===== src/rtl/microsys_pkg.sv =====
// Shared constants and loader state encoding for the microsys program memory.
package microsys_pkg;

    localparam int ADDR_W = 6;
    localparam int DATA_W = 8;

    typedef enum logic [2:0] {
        IDLE,
        LOAD,
        CHECK,
        RUN,
        ERROR
    } loader_state_t;

endpackage


===== src/rtl/ram_sp_64x8.sv =====
// Synchronous RAM with one muxed write port and a registered read port on the CPU address.
module ram_sp_64x8 #(
    parameter int ADDR_W = microsys_pkg::ADDR_W,
    parameter int DATA_W = microsys_pkg::DATA_W
) (
    input  logic              clk,
    input  logic              reset,
    input  logic              we,
    input  logic [ADDR_W-1:0] waddr,
    input  logic [DATA_W-1:0] wdata,
    input  logic [ADDR_W-1:0] raddr,
    output logic [DATA_W-1:0] rdata
);

    localparam int DEPTH = 2 ** ADDR_W;

    logic [DATA_W-1:0] mem_q [DEPTH];
    logic [DATA_W-1:0] rdata_q;
    logic [DATA_W-1:0] rdata_d;

    // Read samples the array before this cycle's write lands: same-address access returns old data.
    always_comb begin
        rdata_d = mem_q[raddr];
    end

    // Array contents are deliberately not cleared by reset.
    always_ff @(posedge clk) begin
        if (we) begin
            mem_q[waddr] <= wdata;
        end
    end

    always_ff @(posedge clk) begin
        if (reset) begin
            rdata_q <= '0;
        end else begin
            rdata_q <= rdata_d;
        end
    end

    assign rdata = rdata_q;

endmodule


===== src/rtl/prog_loader.sv =====
// Program memory plus framed-stream loader; holds the CPU in reset until a checksummed image lands.
// Stream handshake: a byte transfers on a posedge where load_valid and load_ready are both high.
module prog_loader #(
    parameter int ADDR_W = microsys_pkg::ADDR_W,
    parameter int DATA_W = microsys_pkg::DATA_W
) (
    input  logic              clk,
    input  logic              reset,
    input  logic              load_valid,
    input  logic [DATA_W-1:0] load_data,
    output logic              load_ready,
    input  logic              load_start,
    input  logic [ADDR_W-1:0] cpu_addr,
    input  logic [DATA_W-1:0] cpu_wdata,
    input  logic              cpu_rw,
    output logic [DATA_W-1:0] cpu_rdata,
    output logic              cpu_reset,
    output logic              loaded,
    output logic              error
);

    import microsys_pkg::*;

    // One extra bit so a full-depth frame (LEN byte 0) has a distinct terminal count.
    localparam int CNT_W = ADDR_W + 1;

    loader_state_t     state_q, state_d;
    logic [CNT_W-1:0]  len_q, len_d;
    logic [CNT_W-1:0]  count_q, count_d;
    logic [CNT_W-1:0]  count_inc;
    logic [DATA_W-1:0] sum_q, sum_d;
    logic              load_ready_q, load_ready_d;
    logic              cpu_reset_q, cpu_reset_d;
    logic              loaded_q, loaded_d;
    logic              error_q, error_d;
    logic              xfer;

    logic              ram_we;
    logic [ADDR_W-1:0] ram_waddr;
    logic [DATA_W-1:0] ram_wdata;

    assign xfer      = load_valid & load_ready_q;
    assign count_inc = count_q + CNT_W'(1);

    always_comb begin
        state_d = state_q;
        len_d   = len_q;
        count_d = count_q;
        sum_d   = sum_q;
        error_d = error_q;
        case (state_q)
            IDLE: begin
                if (xfer) begin
                    if (load_data[ADDR_W-1:0] == '0) begin
                        len_d = CNT_W'(2 ** ADDR_W);
                    end else begin
                        len_d = CNT_W'(load_data[ADDR_W-1:0]);
                    end
                    count_d = '0;
                    sum_d   = '0;
                    error_d = 1'b0;
                    state_d = LOAD;
                end
            end
            LOAD: begin
                if (xfer) begin
                    sum_d   = sum_q + load_data;
                    count_d = count_inc;
                    if (count_inc == len_q) begin
                        state_d = CHECK;
                    end
                end
            end
            CHECK: begin
                if (xfer) begin
                    if (load_data == sum_q) begin
                        state_d = RUN;
                    end else begin
                        state_d = ERROR;
                        error_d = 1'b1;
                    end
                end
            end
            RUN: begin
                if (load_start) begin
                    state_d = IDLE;
                end
            end
            ERROR: begin
                if (load_start) begin
                    state_d = IDLE;
                end
            end
            default: begin
                state_d = IDLE;
            end
        endcase

        // Outputs are registered from the next state so they change on the same edge as the FSM.
        load_ready_d = (state_d == IDLE) || (state_d == LOAD) || (state_d == CHECK);
        cpu_reset_d  = (state_d != RUN);
        loaded_d     = (state_d == RUN);
    end

    always_ff @(posedge clk) begin
        if (reset) begin
            state_q      <= IDLE;
            len_q        <= '0;
            count_q      <= '0;
            sum_q        <= '0;
            load_ready_q <= 1'b1;
            cpu_reset_q  <= 1'b1;
            loaded_q     <= 1'b0;
            error_q      <= 1'b0;
        end else begin
            state_q      <= state_d;
            len_q        <= len_d;
            count_q      <= count_d;
            sum_q        <= sum_d;
            load_ready_q <= load_ready_d;
            cpu_reset_q  <= cpu_reset_d;
            loaded_q     <= loaded_d;
            error_q      <= error_d;
        end
    end

    // The CPU owns the write port only while running; otherwise the loader does.
    always_comb begin
        if (state_q == RUN) begin
            ram_we    = ~cpu_rw;
            ram_waddr = cpu_addr;
            ram_wdata = cpu_wdata;
        end else begin
            ram_we    = (state_q == LOAD) && xfer;
            ram_waddr = count_q[ADDR_W-1:0];
            ram_wdata = load_data;
        end
    end

    ram_sp_64x8 #(
        .ADDR_W (ADDR_W),
        .DATA_W (DATA_W)
    ) u_ram (
        .clk   (clk),
        .reset (reset),
        .we    (ram_we),
        .waddr (ram_waddr),
        .wdata (ram_wdata),
        .raddr (cpu_addr),
        .rdata (cpu_rdata)
    );

    assign load_ready = load_ready_q;
    assign cpu_reset  = cpu_reset_q;
    assign loaded     = loaded_q;
    assign error      = error_q;

endmodule


===== config.mk =====
export PLATFORM = asap7
export DESIGN_NAME = prog_loader
export DESIGN_NICKNAME = d
export VERILOG_FILES = /design/src/rtl/microsys_pkg.sv /design/src/rtl/ram_sp_64x8.sv /design/src/rtl/prog_loader.sv
export SDC_FILE = /design/constraint.sdc
export NUM_CORES = 1
export LEC_CHECK = 0
export BUFFER_PORTS_ARGS = -buffer_cell BUFx2_ASAP7_75t_R
export CORE_MARGIN = 2
export CORE_UTILIZATION = 55
export CORNER = TC
export CTS_CLUSTER_SIZE = 30
export DETAILED_ROUTE_END_ITERATION = 10
export PLACE_DENSITY = 0.85
export SLEW_MARGIN = 40
export SYNTH_ARGS = -nofsm -noshare
export SYNTH_HDL_FRONTEND = slang
export SYNTH_SLANG_ARGS = --single-unit

===== constraint.sdc =====
# times in ps, capacitances in fF
create_clock -name clk -period 350 [get_ports clk]
set_input_delay 35 -clock clk [delete_from_list [all_inputs] [get_ports clk]]
set_output_delay 35 -clock clk [all_outputs]
set_load 0.5 [all_outputs]

==> results.txt, run 1 <==
- Routed Antenna Nets: 0
- The first TritonRoute pass finished after 4 iterations.
- Synth Warn #: 1
- Derived from the worst setup path, the maximum achievable clock frequency is 2.59 GHz.
* Dpl hpwl: 5.18 mm
- The share of the Yosys chip area taken by registers is 0.388.
* Number of remaining DRC errors: 0
- Summing all non-filler instances in the final layout gives an area of 433 sq um.
- Between clock sinks in the finished design, the worst skew comes to 12.3 ps.
- Part of the total power dissipated in sequential elements: 0.529
- The share of total power dissipated in combinational logic is 0.111.
- For this design, the slowest cell found on the critical path is DFFHQNx1_ASAP7_75t_R.
* Final period demand of the worst path: 386 ps
* Starting density of the core: 0.560
* Slew HR: 0.598
- Most common cell after layout, fill and taps aside: NAND2x1_ASAP7_75t_R
- Antenna diode instance count: 0
- The net count of the finished layout is 3240.
- Via count: 27800
- Averaged over all synthesized cells, the footprint is 0.129 sq um.
- The mapped netlist covers 413 sq um.
- Port bufs: 38
- Filler instances: 3304
- The clock passes through at most 3 buffers.
- Ys async rst share: 0
- The checks that failed: negative setup slack.
- The detailed router finished its first iteration with 828 violations.
- Clk slew on worst S/H paths: 21 ps
- The share of total power dissipated in the clock network is 0.361.
- The analysis attributes to cell leakage a power of 454 nW.
- Category of the critical setup timing path: flip-flop to flip-flop
- For the worst setup path, the data arrival time is 478 ps.
- Detailed routing placed a total of 4.23 mm of wire on M3.
* MaxCap Viol Count: 0
- Fraction of layout instances using a drive strength above 1: 0.421
- CTS tree: built
- The floorplan step defined a die boundary enclosing 986 sq um.
* Post-Synthesis Cells: 3203
* Synth-to-layout area growth: 4.94%
- Per-cell routed wire length: 2.41 microns
- Across every metal layer, demand over resource in global routing totals 0.0949.
- The most numerous cell type found on the critical path is FAx1_ASAP7_75t_R.
* Count of distinct cell types in the synthesized netlist: 42
* Die Span Y: 31.4 microns
- Vias in the first global route: 23900
* Net Sw Frac: 0.243
* Maximum number of pins on one net before global-route repair: 75
- For the worst setup path, the data required time is 442 ps.
- For the worst-skew pair, the clock arrives at the later sink with an insertion delay of 103 ps.
- RSZ-0062 raised after global routing: yes
* Placer Congestion: 0.567
* Pin slew with the least headroom to its limit: 129 ps
- Final hold violations: 0
- Die Wd: 31.4 microns
* Final wirelength: 8.40 mm
* TritonCTS sink count: 549
- Number of buffers added by the clock tree synthesis step: 28
* Worst path max stage delay: 56 ps
- Post-route fraction of the period consumed by the critical path: 1.10
- Using the TritonRoute via totals, the vias-per-cell ratio works out to 7.97.
* Final setup violation count: 494
* Classification of the worst-slack hold path: input pin to flip-flop
- Psw: 892 uW
- The region available for standard cell placement spans 738 sq um.
* IR Drop Worst-Case VDD: 0.00625 V
- Result of the run: complete, but fails checks
- Wire length on M4: 1.03 mm
* First-pass GRT wire length: 12.5 mm
* Gr ovfl total: 0
- Power comes to 3.67 mW.
- 39 I/O pins were placed.
* Power per unit of standard cell area: 8460 mW/mm^2
* Kind of end point of the critical path: flip-flop
- Maximum level of the CTS H-tree: 1
* Maximum fanout along the worst path: 4
- Area of placed instances: 407 sq um
* Total number of placement rows: 100
- List of cells traversed by the critical path: INVx1 > NAND2x1 > FAx1 > FAx1 > OR2x2 > AO21x1 > AO21x1 > FAx1 > XNOR2x2 > OA21x2 > OR3x1 > INVx1
* Dominant synthesized flop cell: DFFHQNx1_ASAP7_75t_R
* Total area of multi-input combinational cells: 207 sq um
* Register cell area after layout: 160 sq um
- Final core occ: 0.587
- The tightest hold path in the finished design has a slack of 5.08 ps.
* Net count after synthesis: 3233
- Startpoint Class: flip-flop
- Counting flops and latches in the post-synthesis netlist gives 549.
- In the layout the commonest cells are 644 x NAND2x1_ASAP7_75t_R, 549 x DFFHQNx1_ASAP7_75t_R, 522 x OA21x2_ASAP7_75t_R.
* Count of pins over their slew limit: 0
- M2 wire length: 2.99 mm
- Final WS setup: -35.6 ps
- Internal power consumption: 2.77 mW
- Buffer cell driving the clock tree root: BUFx8_ASAP7_75t_R
-- stage by stage --
stage	setup TNS, ps	instances	setup slack (ps)
floorplan	-94.5	3203	-37.4
global placement	-33.8	3358	-33.8
detailed placement	-40.8	3358	-34.3
CTS	-904	3452	-24.3
global route	-8141	3482	-50.5
finish	-5296	3482	-35.6
-- Yosys cell counts, drive strengths merged, types with 5 or more instances --
| cell type | n | area share |
|---|---|---|
| OA211 | 264 | 0.075 |
| OA31 | 9 | 0.0048 |
| AND2 | 18 | 0.0038 |
| BUF | 326 | 0.099 |
| OAI22 | 5 | 0.0018 |
| AND3 | 33 | 0.0070 |
| NOR2 | 8 | 0.0017 |
| XOR2 | 10 | 0.0039 |
| AO21 | 72 | 0.015 |
| XNOR2 | 11 | 0.0043 |
| INV | 303 | 0.032 |
| OA21 | 522 | 0.13 |
| NAND2 | 787 | 0.17 |
| AOI21 | 9 | 0.0025 |
| DFFHQN | 549 | 0.39 |
| AO32 | 8 | 0.0023 |
| OR4 | 75 | 0.019 |
| AND4 | 21 | 0.0052 |
| OR3 | 148 | 0.031 |
-- flip-flops by register name, summed over array words and instances, names as in the netlist --
| name | flops |
|---|---|
| cpu_reset | 1 |
| loaded | 1 |
| u_ram.rdata | 8 |
| state_q | 3 |
| len_q | 7 |
| sum_q | 8 |
| error | 1 |
| u_ram.mem_q | 512 |
| count_q | 7 |
| load_ready | 1 |
-- area by class of cell --
| cell class | instances | area share |
|---|---|---|
| Clock buffer | 41 | 0.0254 |
| Clock inverter | 10 | 0.00188 |
| Multi-Input combinational cell | 2026 | 0.479 |
| Sequential cell | 549 | 0.369 |
| Tap cell | 251 | 0.0169 |
| Timing Repair Buffer | 302 | 0.0768 |
| Inverter | 303 | 0.0310 |
-- power by group through the flow --
stage | Sequential, mW | Combinational [mW] | Clock (mW)
floorplan | 2.00 | 0.324 | 0
global placement | 2.00 | 0.384 | 0
detailed placement | 2.00 | 0.387 | 0
CTS | 1.94 | 0.396 | 1.32
global route | 1.94 | 0.419 | 1.37
finish | 1.94 | 0.405 | 1.32
-- per-layer routing --
metal | part of all wire | GRT usage | vias to the layer above
M4 | 0.12 | 0.0153 | 131
M5 | 0.017 | 0.0132 | 4
M1 | - | - | 10600
M3 | 0.50 | 0.199 | 1791
M2 | 0.36 | 0.232 | 15200
M6 | 0 | 0 | 2
M7 | 0 | 0 | -
-- final timing paths --
path                 startpoint                 end  slack, ps  cells after the start
min                 cpu_addr[5]      u_ram.rdata[3]          5                      4
min reg2reg  u_ram.mem_q[58][6]  u_ram.mem_q[58][6]         65                      2
max                    sum_q[0]            sum_q[6]        -36                     12
max reg2reg            sum_q[0]            sum_q[6]        -36                     12
-- critical path, delay by kind of cell (launching register included) --
family	cells	cell delay (ps)
fa+ha+maj	3	98
simple gates	3	78
compound gates	3	73
flops	1	56
xor+xnor	1	43
buf+inv	2	26
-- kinds of logic (layout without fill, tap and decap cells) --
| family | count (synthesis) | in the layout | share of synthesized area |
|---|---|---|---|
| AO/OA/AOI/OAI | 899 | 899 | 0.234 |
| XOR/XNOR | 21 | 21 | 0.00816 |
| adder cells (fa/ha/maj) | 5 | 5 | 0.00212 |
| buffers and inverters | 629 | 656 | 0.131 |
| flip-flops | 549 | 549 | 0.388 |
| AND/OR/NAND/NOR | 1100 | 1101 | 0.237 |
-- what timing repair did --
item / CTS / global route
pin swaps: 16 / 34
hold buffers: 24 / 0
endpoints found under the setup margin: 189 / 496
gates cloned: 13 / 22
endpoints found under the hold margin: 34 / 0
setup buffers: 6 / 9
gates resized for setup: 24 / 131
No activity file was read; power rests on OpenSTA's default activity.
==> run 2: changes to the inputs <==
--- a/config.mk
+++ b/config.mk
@@ -9,6 +9,7 @@
 export CORE_MARGIN = 2
 export CORE_UTILIZATION = 55
 export CORNER = TC
+export CTS_BUF_LIST = BUFx8_ASAP7_75t_R
 export CTS_CLUSTER_SIZE = 30
 export DETAILED_ROUTE_END_ITERATION = 10
 export PLACE_DENSITY = 0.85
==> run 2 against run 1 <==
  * The flow still finishes with violations (negative setup slack)
  * Clock skew fell by 5.9 ps
  * Critical endpoint unchanged
  * Power grew 4.7%
  * Sequential cell count is the same
  * Worst hold slack better by 2.3 ps
  * Clock power up 13%
  * Cell count increased by 1.5%
  * Critical path depth unchanged
  * Largest power group unchanged
  * Sequential power about the same
  * Global-route usage is essentially flat
  * Design area increased by 0.50%
  * Combinational power about the same
  * Routed wire length grew 0.18%
==> results.txt, run 2 (synthesized netlist as in run 1, its figures left out) <==
- Maximum level of the CTS H-tree: 3 (was 1)
* Per-cell routed wire length: 2.38 microns (was 2.41 microns)
- Most flops, register: u_ram.mem_q (unchanged)
- The leakage power figure came to 453 nW (was 454 nW).
- The worst path setup slack after routing is -35.0 ps (was -35.6 ps).
* Total GRT Usage: 0.0944 (was 0.0949)
- The sequential standard cell area was 160 sq um (unchanged).
* Die Footprint: 986 sq um (unchanged)
- Result of the run: complete, but fails checks (unchanged)
* Post-route fraction of the period consumed by the critical path: 1.10 (about the same)
* Number of cells after detailed placement: 3358 (unchanged)
- The peak per-stage delay on the critical path came to 54 ps (was 56 ps).
- The insertion delay to the later sink of the worst-skew pair is 90 ps (was 103 ps).
* Worst slack, placed: -34.3 ps (unchanged)
- The critical-path cell with the highest stage delay is DFFHQNx1_ASAP7_75t_R (unchanged).
- Most repeated library cell on the critical path: FAx1_ASAP7_75t_R (unchanged)
- The sum of internal, switching and leakage power was 3.84 mW (was 3.67 mW).
- The most common cell after layout, fill and taps aside is NAND2x1_ASAP7_75t_R (unchanged).
* RSZ-0062 raised after global routing: yes (unchanged)
* Final net count: 3266 (was 3240)
* Starting density of the core: 0.560 (unchanged)
- CTS tree: built (unchanged)
- IR Drop Worst-Case VDD: 0.00603 V (was 0.00625 V)
* Worst EP required: 427 ps (was 442 ps)
* Port bufs: 38 (unchanged)
- Count of pins over their slew limit: 0 (unchanged)
- The first-pass detailed-route iteration total was 4 (unchanged).
- Classification of the worst-slack hold path: input pin to flip-flop (unchanged)
* Final setup violation count: 511 (was 494)
- The critical path data arrival time was 462 ps (was 478 ps).
- Kind of end point of the critical path: flip-flop (unchanged)
- Max reg flops: 512 (unchanged)
* Synth-to-layout area growth: 5.46% (was 4.94%)
- Final period demand of the worst path: 385 ps (was 386 ps)
- The source of the worst register-to-register timing path is sum_q[0] (unchanged).
- The hold violation count in the final report was 0 (unchanged).
* Slew HR: 0.593 (was 0.598)
- Total area of multi-input combinational cells: 206 sq um (was 207 sq um)
- Floorplan Core Area: 738 sq um (unchanged)
- The number of non-filler instances in the completed layout is 3534 (was 3482).
* Final core occ: 0.590 (was 0.587)
- Dpl hpwl: 5.18 mm (unchanged)
* CP Launch Point: sum_q[0] (unchanged)
* IO Count: 39 (unchanged)
* Die Wd: 31.4 microns (unchanged)
- The fill cell total of the finished layout was 3317 (was 3304).
- Buffer cell driving the clock tree root: BUFx8_ASAP7_75t_R (unchanged)
- Via count: 28000 (was 27800)
- Most used cells in the layout excluding fill and tap cells: 660 x NAND2x1_ASAP7_75t_R, 549 x DFFHQNx1_ASAP7_75t_R, 522 x OA21x2_ASAP7_75t_R (was 644 x NAND2x1_ASAP7_75t_R, 549 x DFFHQNx1_ASAP7_75t_R, 522 x OA21x2_ASAP7_75t_R)
- The count of nets left with antenna violations after detail routing was 0 (unchanged).
- The first-pass GRT wire length is 12.4 mm (was 12.5 mm).
- The final estimated routing congestion in global placement came to 0.567 (unchanged).
* Startpoint Class: flip-flop (unchanged)
- Violated checks: negative setup slack (unchanged).
- The endpoint of the lowest-slack register-to-register path is sum_q[6] (unchanged).
* Gr ovfl total: 0 (unchanged)
- Maximum root-to-sink buffer count: 3 (unchanged)
- The areal power density over the cells came to 8820 mW/mm^2 (was 8460 mW/mm^2).
* R2R Setup Slk: -35 ps (was -36 ps)
- Number of buffers added by the clock tree synthesis step: 66 (was 28)
* Category of the critical setup timing path: flip-flop to flip-flop (unchanged)
* Maximum number of pins on one net before global-route repair: 75 (unchanged)
- The vertical die dimension is 31.4 microns (unchanged).
- The slew at the pin closest to its max-slew limit is 130 ps (was 129 ps).
- List of cells traversed by the critical path: INVx1 > NAND2x1 > FAx1 > FAx1 > OR2x2 > AO21x1 > AO21x1 > FAx1 > XNOR2x2 > OA21x2 > OR3x1 > INVx1 (unchanged).
- Vias in the first global route: 23900 (about the same)
* TritonCTS sink count: 549 (unchanged)
- Total Neg Setup Slack: -7425 ps (was -5296 ps)
* MaxCap Viol Count: 0 (unchanged)
* Total number of placement rows: 100 (unchanged)
* Number of remaining DRC errors: 0 (unchanged)
- Maximum fanout along the worst path: 5 (was 4)
* First DRT Iteration DRCs: 783 (was 828)
* Fraction of layout instances using a drive strength above 1: 0.417 (was 0.421)
* Vias per inst: 7.92 (was 7.97)
- Worst clock skew: 6.41 ps (was 12.3 ps)
- The endpoint of the most critical setup path is sum_q[6] (unchanged).
- The total wire length after detailed routing came to 8.42 mm (was 8.40 mm).
- Max frequency: 2.60 GHz (was 2.59 GHz)
- Depth of the worst register-to-register path: 12 (unchanged)
* Clk slew on worst S/H paths: 15 ps (was 21 ps)
- The antenna cell count was 0 (unchanged).
## run 2: where the power goes
group          leakage (nW)  internal [mW]  switching [mW]
logic                   315          0.199           0.204
registers               118           1.91          0.0361
clock network          20.9          0.819           0.667
## run 2: through the flow
step,cell area [sq um],hold slack [ps]
6_report,435,7.34
3_3_place_gp,407,65.1
4_1_cts,425,0.338
5_1_grt,435,2.00
3_5_place_dp,407,65.1
2_1_floorplan,414,45.4
## run 2: per-layer routing
metal	vias up	global-route usage	routed length [microns]
M7	-	0	0
M6	0	0	3
M5	2	0.0183	201
M4	198	0.0195	1060
M3	1920	0.192	4160
M2	15200	0.229	3000
M1	10700	-	-
## run 2: layout make-up
cell class | count | share of cell area
clock inverters | 32 | 0.00362
clock buffers | 83 | 0.0333
well taps | 251 | 0.0168
flip-flops and latches | 549 | 0.368
repair inverters | 1 | 0.000234
multi-input cells | 2026 | 0.474
repair buffers | 289 | 0.0736
inverters | 303 | 0.0308
## run 2: worst min-delay path by stage
stage          cells after the start          startpoint                  to  slack (ps)
5_1_grt                            3        load_data[3]            len_q[3]           2
3_3_place_gp                       2  u_ram.mem_q[54][2]  u_ram.mem_q[54][2]          65
2_1_floorplan                      1         cpu_addr[5]      u_ram.rdata[3]          45
6_report                           3        load_data[3]            len_q[3]           7
3_5_place_dp                       2  u_ram.mem_q[30][6]  u_ram.mem_q[30][6]          65
4_1_cts                            3        load_data[3]            len_q[3]         0.3
## run 2: timing repair
action,in CTS,in global routing
pin swaps,4,32
hold buffers,16,0
setup buffers,0,10
setup endpoints to repair,12,412
gates resized for setup,3,134
hold endpoints to repair,22,0
gates cloned,3,32
## run 2: worst max-delay path: cells and delay by family, from the launching register on
family / cells / cell delay (ps)
simple gates: 3 / 79
flops: 1 / 54
xor+xnor: 1 / 43
fa+ha+maj: 3 / 97
buf+inv: 2 / 25
compound gates: 3 / 73
==> run 3: changes to the inputs <==
--- a/config.mk
+++ b/config.mk
@@ -16,4 +16,6 @@
 export SLEW_MARGIN = 40
 export SYNTH_ARGS = -nofsm -noshare
 export SYNTH_HDL_FRONTEND = slang
+export SYNTH_HIERARCHICAL = 1
+export SYNTH_MINIMUM_KEEP_SIZE = 0
 export SYNTH_SLANG_ARGS = --single-unit
==> run 3 against run 2 <==
  * The run still ends with negative setup slack unresolved
  * Synthesized cell count decreased by 7.1%
  * First-iteration DRC count fell by 2.3%
  * Clock power fell by 3%
  * Sequential share of layout area up 2.3 points
  * Global-route usage grew 1.1 points
  * Core utilization is 1.5 points higher
  * Critical path depth shrank 2
  * Combinational power is 15% lower
  * Sequential cell count did not move
  * Register-to-register slack gained 35 ps
  * Routed wire length up 0.49%
  * Maximum frequency up 9.9%
  * Critical path type unchanged
  * Largest cell class unchanged
  * Largest power group unchanged
  * Highest routed layer unchanged
==> results.txt, run 3 <==
- List of cells traversed by the critical path: INVx1 > NAND2x1 > FAx1 > FAx1 > MAJx2 > MAJx2 > FAx1 > XNOR2x2 > AO21x1 > OA211x2 (was INVx1 > NAND2x1 > FAx1 > FAx1 > OR2x2 > AO21x1 > AO21x1 > FAx1 > XNOR2x2 > OA21x2 > OR3x1 > INVx1)
- The count of input and output buffers is 38 (unchanged).
* Later-pin clock latency in the skew report: 91 ps (was 90 ps)
* Die Span Y: 30.2 microns (was 31.4 microns)
* Synth Warn #: 33 (was 1)
- The number of register bits inferred by synthesis was 549 (unchanged).
* Result of the run: complete, but fails checks (unchanged)
- Fraction of layout instances using a drive strength above 1: 0.278 (was 0.417)
- Hold Path Cell Cnt: 5 (was 3)
- Psw: 873 uW (was 907 uW)
- The clock root buffer was BUFx8_ASAP7_75t_R (unchanged).
- The post-synthesis area per instance was 0.126 sq um (was 0.129 sq um).
- Kind of end point of the critical path: flip-flop (unchanged)
- The via count of the first global-routing pass came to 23900 (about the same).
- Clk slew on worst S/H paths: 14 ps (was 15 ps)
- The post-synthesis cell type with the largest combined area is DFFHQNx1_ASAP7_75t_R (unchanged).
* Die Footprint: 910 sq um (was 986 sq um)
- Dominant synthesized flop cell: DFFHQNx1_ASAP7_75t_R (unchanged)
* Total number of placement rows: 96 (was 100)
* First DRT Iteration DRCs: 765 (was 783)
- IO Count: 39 (unchanged)
- First-pass GRT wire length: 12.6 mm (was 12.4 mm)
- The area share of the largest cell type after synthesis is 0.425 (was 0.388).
- The type of the worst setup path was flip-flop to flip-flop (unchanged).
- The hold violation count in the final report came to 0 (unchanged).
- Worst EP required: 434 ps (was 427 ps)
* Via count: 27200 (was 28000)
- Final WS setup: -0.295 ps (was -35.0 ps)
- The largest register by flop count is u_ram/mem_q (was u_ram.mem_q).
* Leading post-synthesis cells by cell area: DFFHQNx1_ASAP7_75t_R 43%, NAND2x1_ASAP7_75t_R 11%, AO21x1_ASAP7_75t_R 10% (was DFFHQNx1_ASAP7_75t_R 39%, NAND2x1_ASAP7_75t_R 17%, OA21x2_ASAP7_75t_R 13%)
- Internal power consumption: 2.86 mW (was 2.93 mW)
- Maximum root-to-sink buffer count: 3 (unchanged)
- Number of remaining DRC errors: 0 (unchanged)
- The hold path startpoint is load_start (was load_data[3]).
- MaxCap Viol Count: 0 (unchanged)
- The endpoint of the lowest-slack register-to-register path was sum_q[6] (unchanged).
- CTS tree: built (unchanged)
- The area of the core is 676 sq um (was 738 sq um).
* CP delay by family, top: adder cells (unchanged)
- Per-cell routed wire length: 2.55 microns (was 2.38 microns)
- The slew at the pin closest to its max-slew limit came to 160 ps (was 130 ps).
- Startpoint of the lowest-slack register-to-register path: sum_q[0] (unchanged)
- The startpoint of the worst setup timing path was sum_q[0] (unchanged).
- Relative contribution of the clock network to total power: 0.389 (was 0.387)
- The critical-path maximum fanout is 3 (was 5).
- The areal power density over the cells came to 9110 mW/mm^2 (was 8820 mW/mm^2).
- The final critical path time including I/O delays and setup was 350 ps (was 385 ps).
- Depth of the worst register-to-register path: 10 (was 12)
- Violated checks: negative setup slack (unchanged).
* Final wirelength: 8.46 mm (was 8.42 mm)
* Worst clock skew: 7.10 ps (was 6.41 ps)
- Most used cells in the layout excluding fill and tap cells: 549 x DFFHQNx1_ASAP7_75t_R, 461 x NAND2x1_ASAP7_75t_R, 433 x AO21x1_ASAP7_75t_R (was 660 x NAND2x1_ASAP7_75t_R, 549 x DFFHQNx1_ASAP7_75t_R, 522 x OA21x2_ASAP7_75t_R).
- The critical-path cell with the highest stage delay is DFFHQNx1_ASAP7_75t_R (unchanged).
* Worst Hold Path EP: state_q[0] (was len_q[3])
* Vias per inst: 8.18 (was 7.92)
- Post-route fraction of the period consumed by the critical path: 1.00 (was 1.10)
- The area of the mapped netlist was 376 sq um (was 413 sq um).
- IR Drop Worst-Case VDD: 0.00400 V (was 0.00603 V)
- Part of the total power dissipated in sequential elements: 0.518 (was 0.508)
* RSZ-0062 raised after global routing: yes (unchanged)
- The post-layout net count is 3068 (was 3266).
* Share of synthesized area occupied by flip-flops and latches: 0.425 (was 0.388)
* Worst slack, placed: 0.162 ps (was -34.3 ps)
- The pin count of the biggest net entering global routing was 55 (was 75).
- The peak per-stage delay on the critical path was 53 ps (was 54 ps).
- The most instantiated library cell after synthesis is DFFHQNx1_ASAP7_75t_R (was NAND2x1_ASAP7_75t_R).
* Startpoint Class: flip-flop (unchanged)
* Dpl hpwl: 5.59 mm (was 5.18 mm)
* Most common cell after layout, fill and taps aside: DFFHQNx1_ASAP7_75t_R (was NAND2x1_ASAP7_75t_R)
- Most common library cells after synthesis: 549 x DFFHQNx1_ASAP7_75t_R, 480 x NAND2x1_ASAP7_75t_R, 444 x AO21x1_ASAP7_75t_R (was 787 x NAND2x1_ASAP7_75t_R, 549 x DFFHQNx1_ASAP7_75t_R, 522 x OA21x2_ASAP7_75t_R)
- The number of flip-flops under the largest register name came to 512 (unchanged).
- Part of the total power dissipated in combinational logic: 0.092 (was 0.105)
- The area growth from synthesis to layout was 8.75% (was 5.46%).
- Die Wd: 30.2 microns (was 31.4 microns)
- The fraction of power spent switching nets is 0.234 (was 0.236).
- The count of nets left with antenna violations after detail routing is 0 (unchanged).
- Total GRT Usage: 0.106 (was 0.0944)
- The total count of max-transition violations in the final report came to 0 (unchanged).
* Number of buffers added by the clock tree synthesis step: 66 (unchanged)
- The global-route congestion overflow total is 0 (unchanged).
- The number of buffer and inverter instances along the worst setup path is 1 (was 2).
* Final setup violation count: 1 (was 511)
- The proportion of synthesized flip-flops having asynchronous set or reset was 0 (unchanged).
- Placer Congestion: 0.590 (was 0.567)
* Final core occ: 0.605 (was 0.590)
- The distinct cell type count after synthesis is 48 (was 42).
- Net count after synthesis: 3006 (was 3233)
- Static leakage: 410 nW (was 453 nW)
- Maximum level of the CTS H-tree: 3 (unchanged)
* TritonCTS sink count: 549 (unchanged)
* Max frequency: 2.85 GHz (was 2.60 GHz)
- The worst slew margin relative to its limit was 0.501 (was 0.593).
* Antenna diode instance count: 0 (unchanged)
* R2R Setup Slk: -0.3 ps (was -35 ps)
- The type of the worst min-delay path was input pin to flip-flop (unchanged).
- Post-Synthesis Cells: 2976 (was 3203)
* Total iterations of the first detailed-routing run: 4 (unchanged)
* Data arrival time of the critical path: 434 ps (was 462 ps)
* Most repeated library cell on the critical path: FAx1_ASAP7_75t_R (unchanged)
- Total Neg Setup Slack: -0.295 ps (was -7425 ps)
- Starting density of the core: 0.557 (was 0.560)
[run 3: cell count changes after synthesis, moves of 23 or more]
cell / delta
OR3x1_ASAP7_75t_R: -134
BUFx6f_ASAP7_75t_R: -60
OA211x2_ASAP7_75t_R: -96
AO33x2_ASAP7_75t_R: +32
OR4x1_ASAP7_75t_R: -23
NOR2x1_ASAP7_75t_R: +277
NAND2x1_ASAP7_75t_R: -307
AO21x1_ASAP7_75t_R: +372
BUFx12f_ASAP7_75t_R: -58
AND2x2_ASAP7_75t_R: +51
INVx1_ASAP7_75t_R: -82
AND3x1_ASAP7_75t_R: +93
OA21x2_ASAP7_75t_R: -351
[run 3: metrics by stage]
step / area [sq um] / hold slack, ps / power, mW / instances
global placement: 388 / 55.0 / 2.32 / 3167
CTS: 405 / 0.895 / 3.72 / 3291
finish: 409 / 6.62 / 3.73 / 3321
global route: 409 / 0.967 / 3.80 / 3321
detailed placement: 388 / 55.6 / 2.33 / 3167
floorplan: 382 / 47.4 / 2.26 / 2976
[run 3: logic make-up (layout without fill, tap and decap cells)]
kind of cell / after synthesis / in the layout / share of synthesized area
xor gates and xnor gates: 21 / 21 / 0.00906
adders and majority gates: 6 / 6 / 0.00267
DFF: 549 / 549 / 0.425
buffers and inverters: 468 / 558 / 0.0792
AOI/OAI and AO/OA: 856 / 856 / 0.229
and+or+nand+nor: 1076 / 1090 / 0.255
[run 3: how the worst max path moves through the flow]
stage | endpoint | depth (start not counted) | slack [ps]
CTS | sum_q[6] | 10 | 1
global placement | u_ram/mem_q[4][5] | 9 | 6
finish | sum_q[6] | 10 | -0.3
floorplan | u_ram/mem_q[6][5] | 13 | -7
detailed placement | sum_q[6] | 10 | 0.2
global route | sum_q[6] | 10 | -8
[run 3: cell type report]
class                      instances  area, sq um
fill                            3182          267
inverter                         221         9.86
clock buffer                      80         14.0
timing repair buffer             227         24.4
multi-input combinational       1973          192
tap                              241         7.03
clock inverter                    30         1.57
sequential                       549          160
[run 3: per-layer routing]
metal / GRT usage / routed length (microns) / vias to the layer above
M3: 0.215 / 4110 / 2216
M6: 0 / 4 / 0
M4: 0.0293 / 1250 / 195
M7: 0 / 0 / -
M2: 0.251 / 2890 / 14600
M1: - / - / 10100
M5: 0.0186 / 209 / 2
[run 3: what timing repair did]
| item | 4_1_cts | 5_1_grt |
|---|---|---|
| gates cloned | 0 | 16 |
| setup buffers | 1 | 14 |
| hold endpoints to repair | 14 | 0 |
| pin swaps | 1 | 14 |
| endpoints found under the setup margin | 5 | 189 |
| hold buffers | 13 | 0 |
| resized for setup | 3 | 34 |
[run 3: worst min-delay path, cell delays in order]
cell	delay [ps]
BUFx2_ASAP7_75t_R	13
BUFx2_ASAP7_75t_R	19
NOR2x1_ASAP7_75t_R	15
AOI221x1_ASAP7_75t_R	15
AOI21x1_ASAP7_75t_R	10
[run 3: power groups by stage]
stage	combinational, mW	clock, mW	sequential [mW]
3_3_place_gp	0.331	0	1.99
6_report	0.343	1.45	1.93
4_1_cts	0.338	1.45	1.94
2_1_floorplan	0.270	0	1.99
5_1_grt	0.353	1.51	1.93
3_5_place_dp	0.334	0	1.99
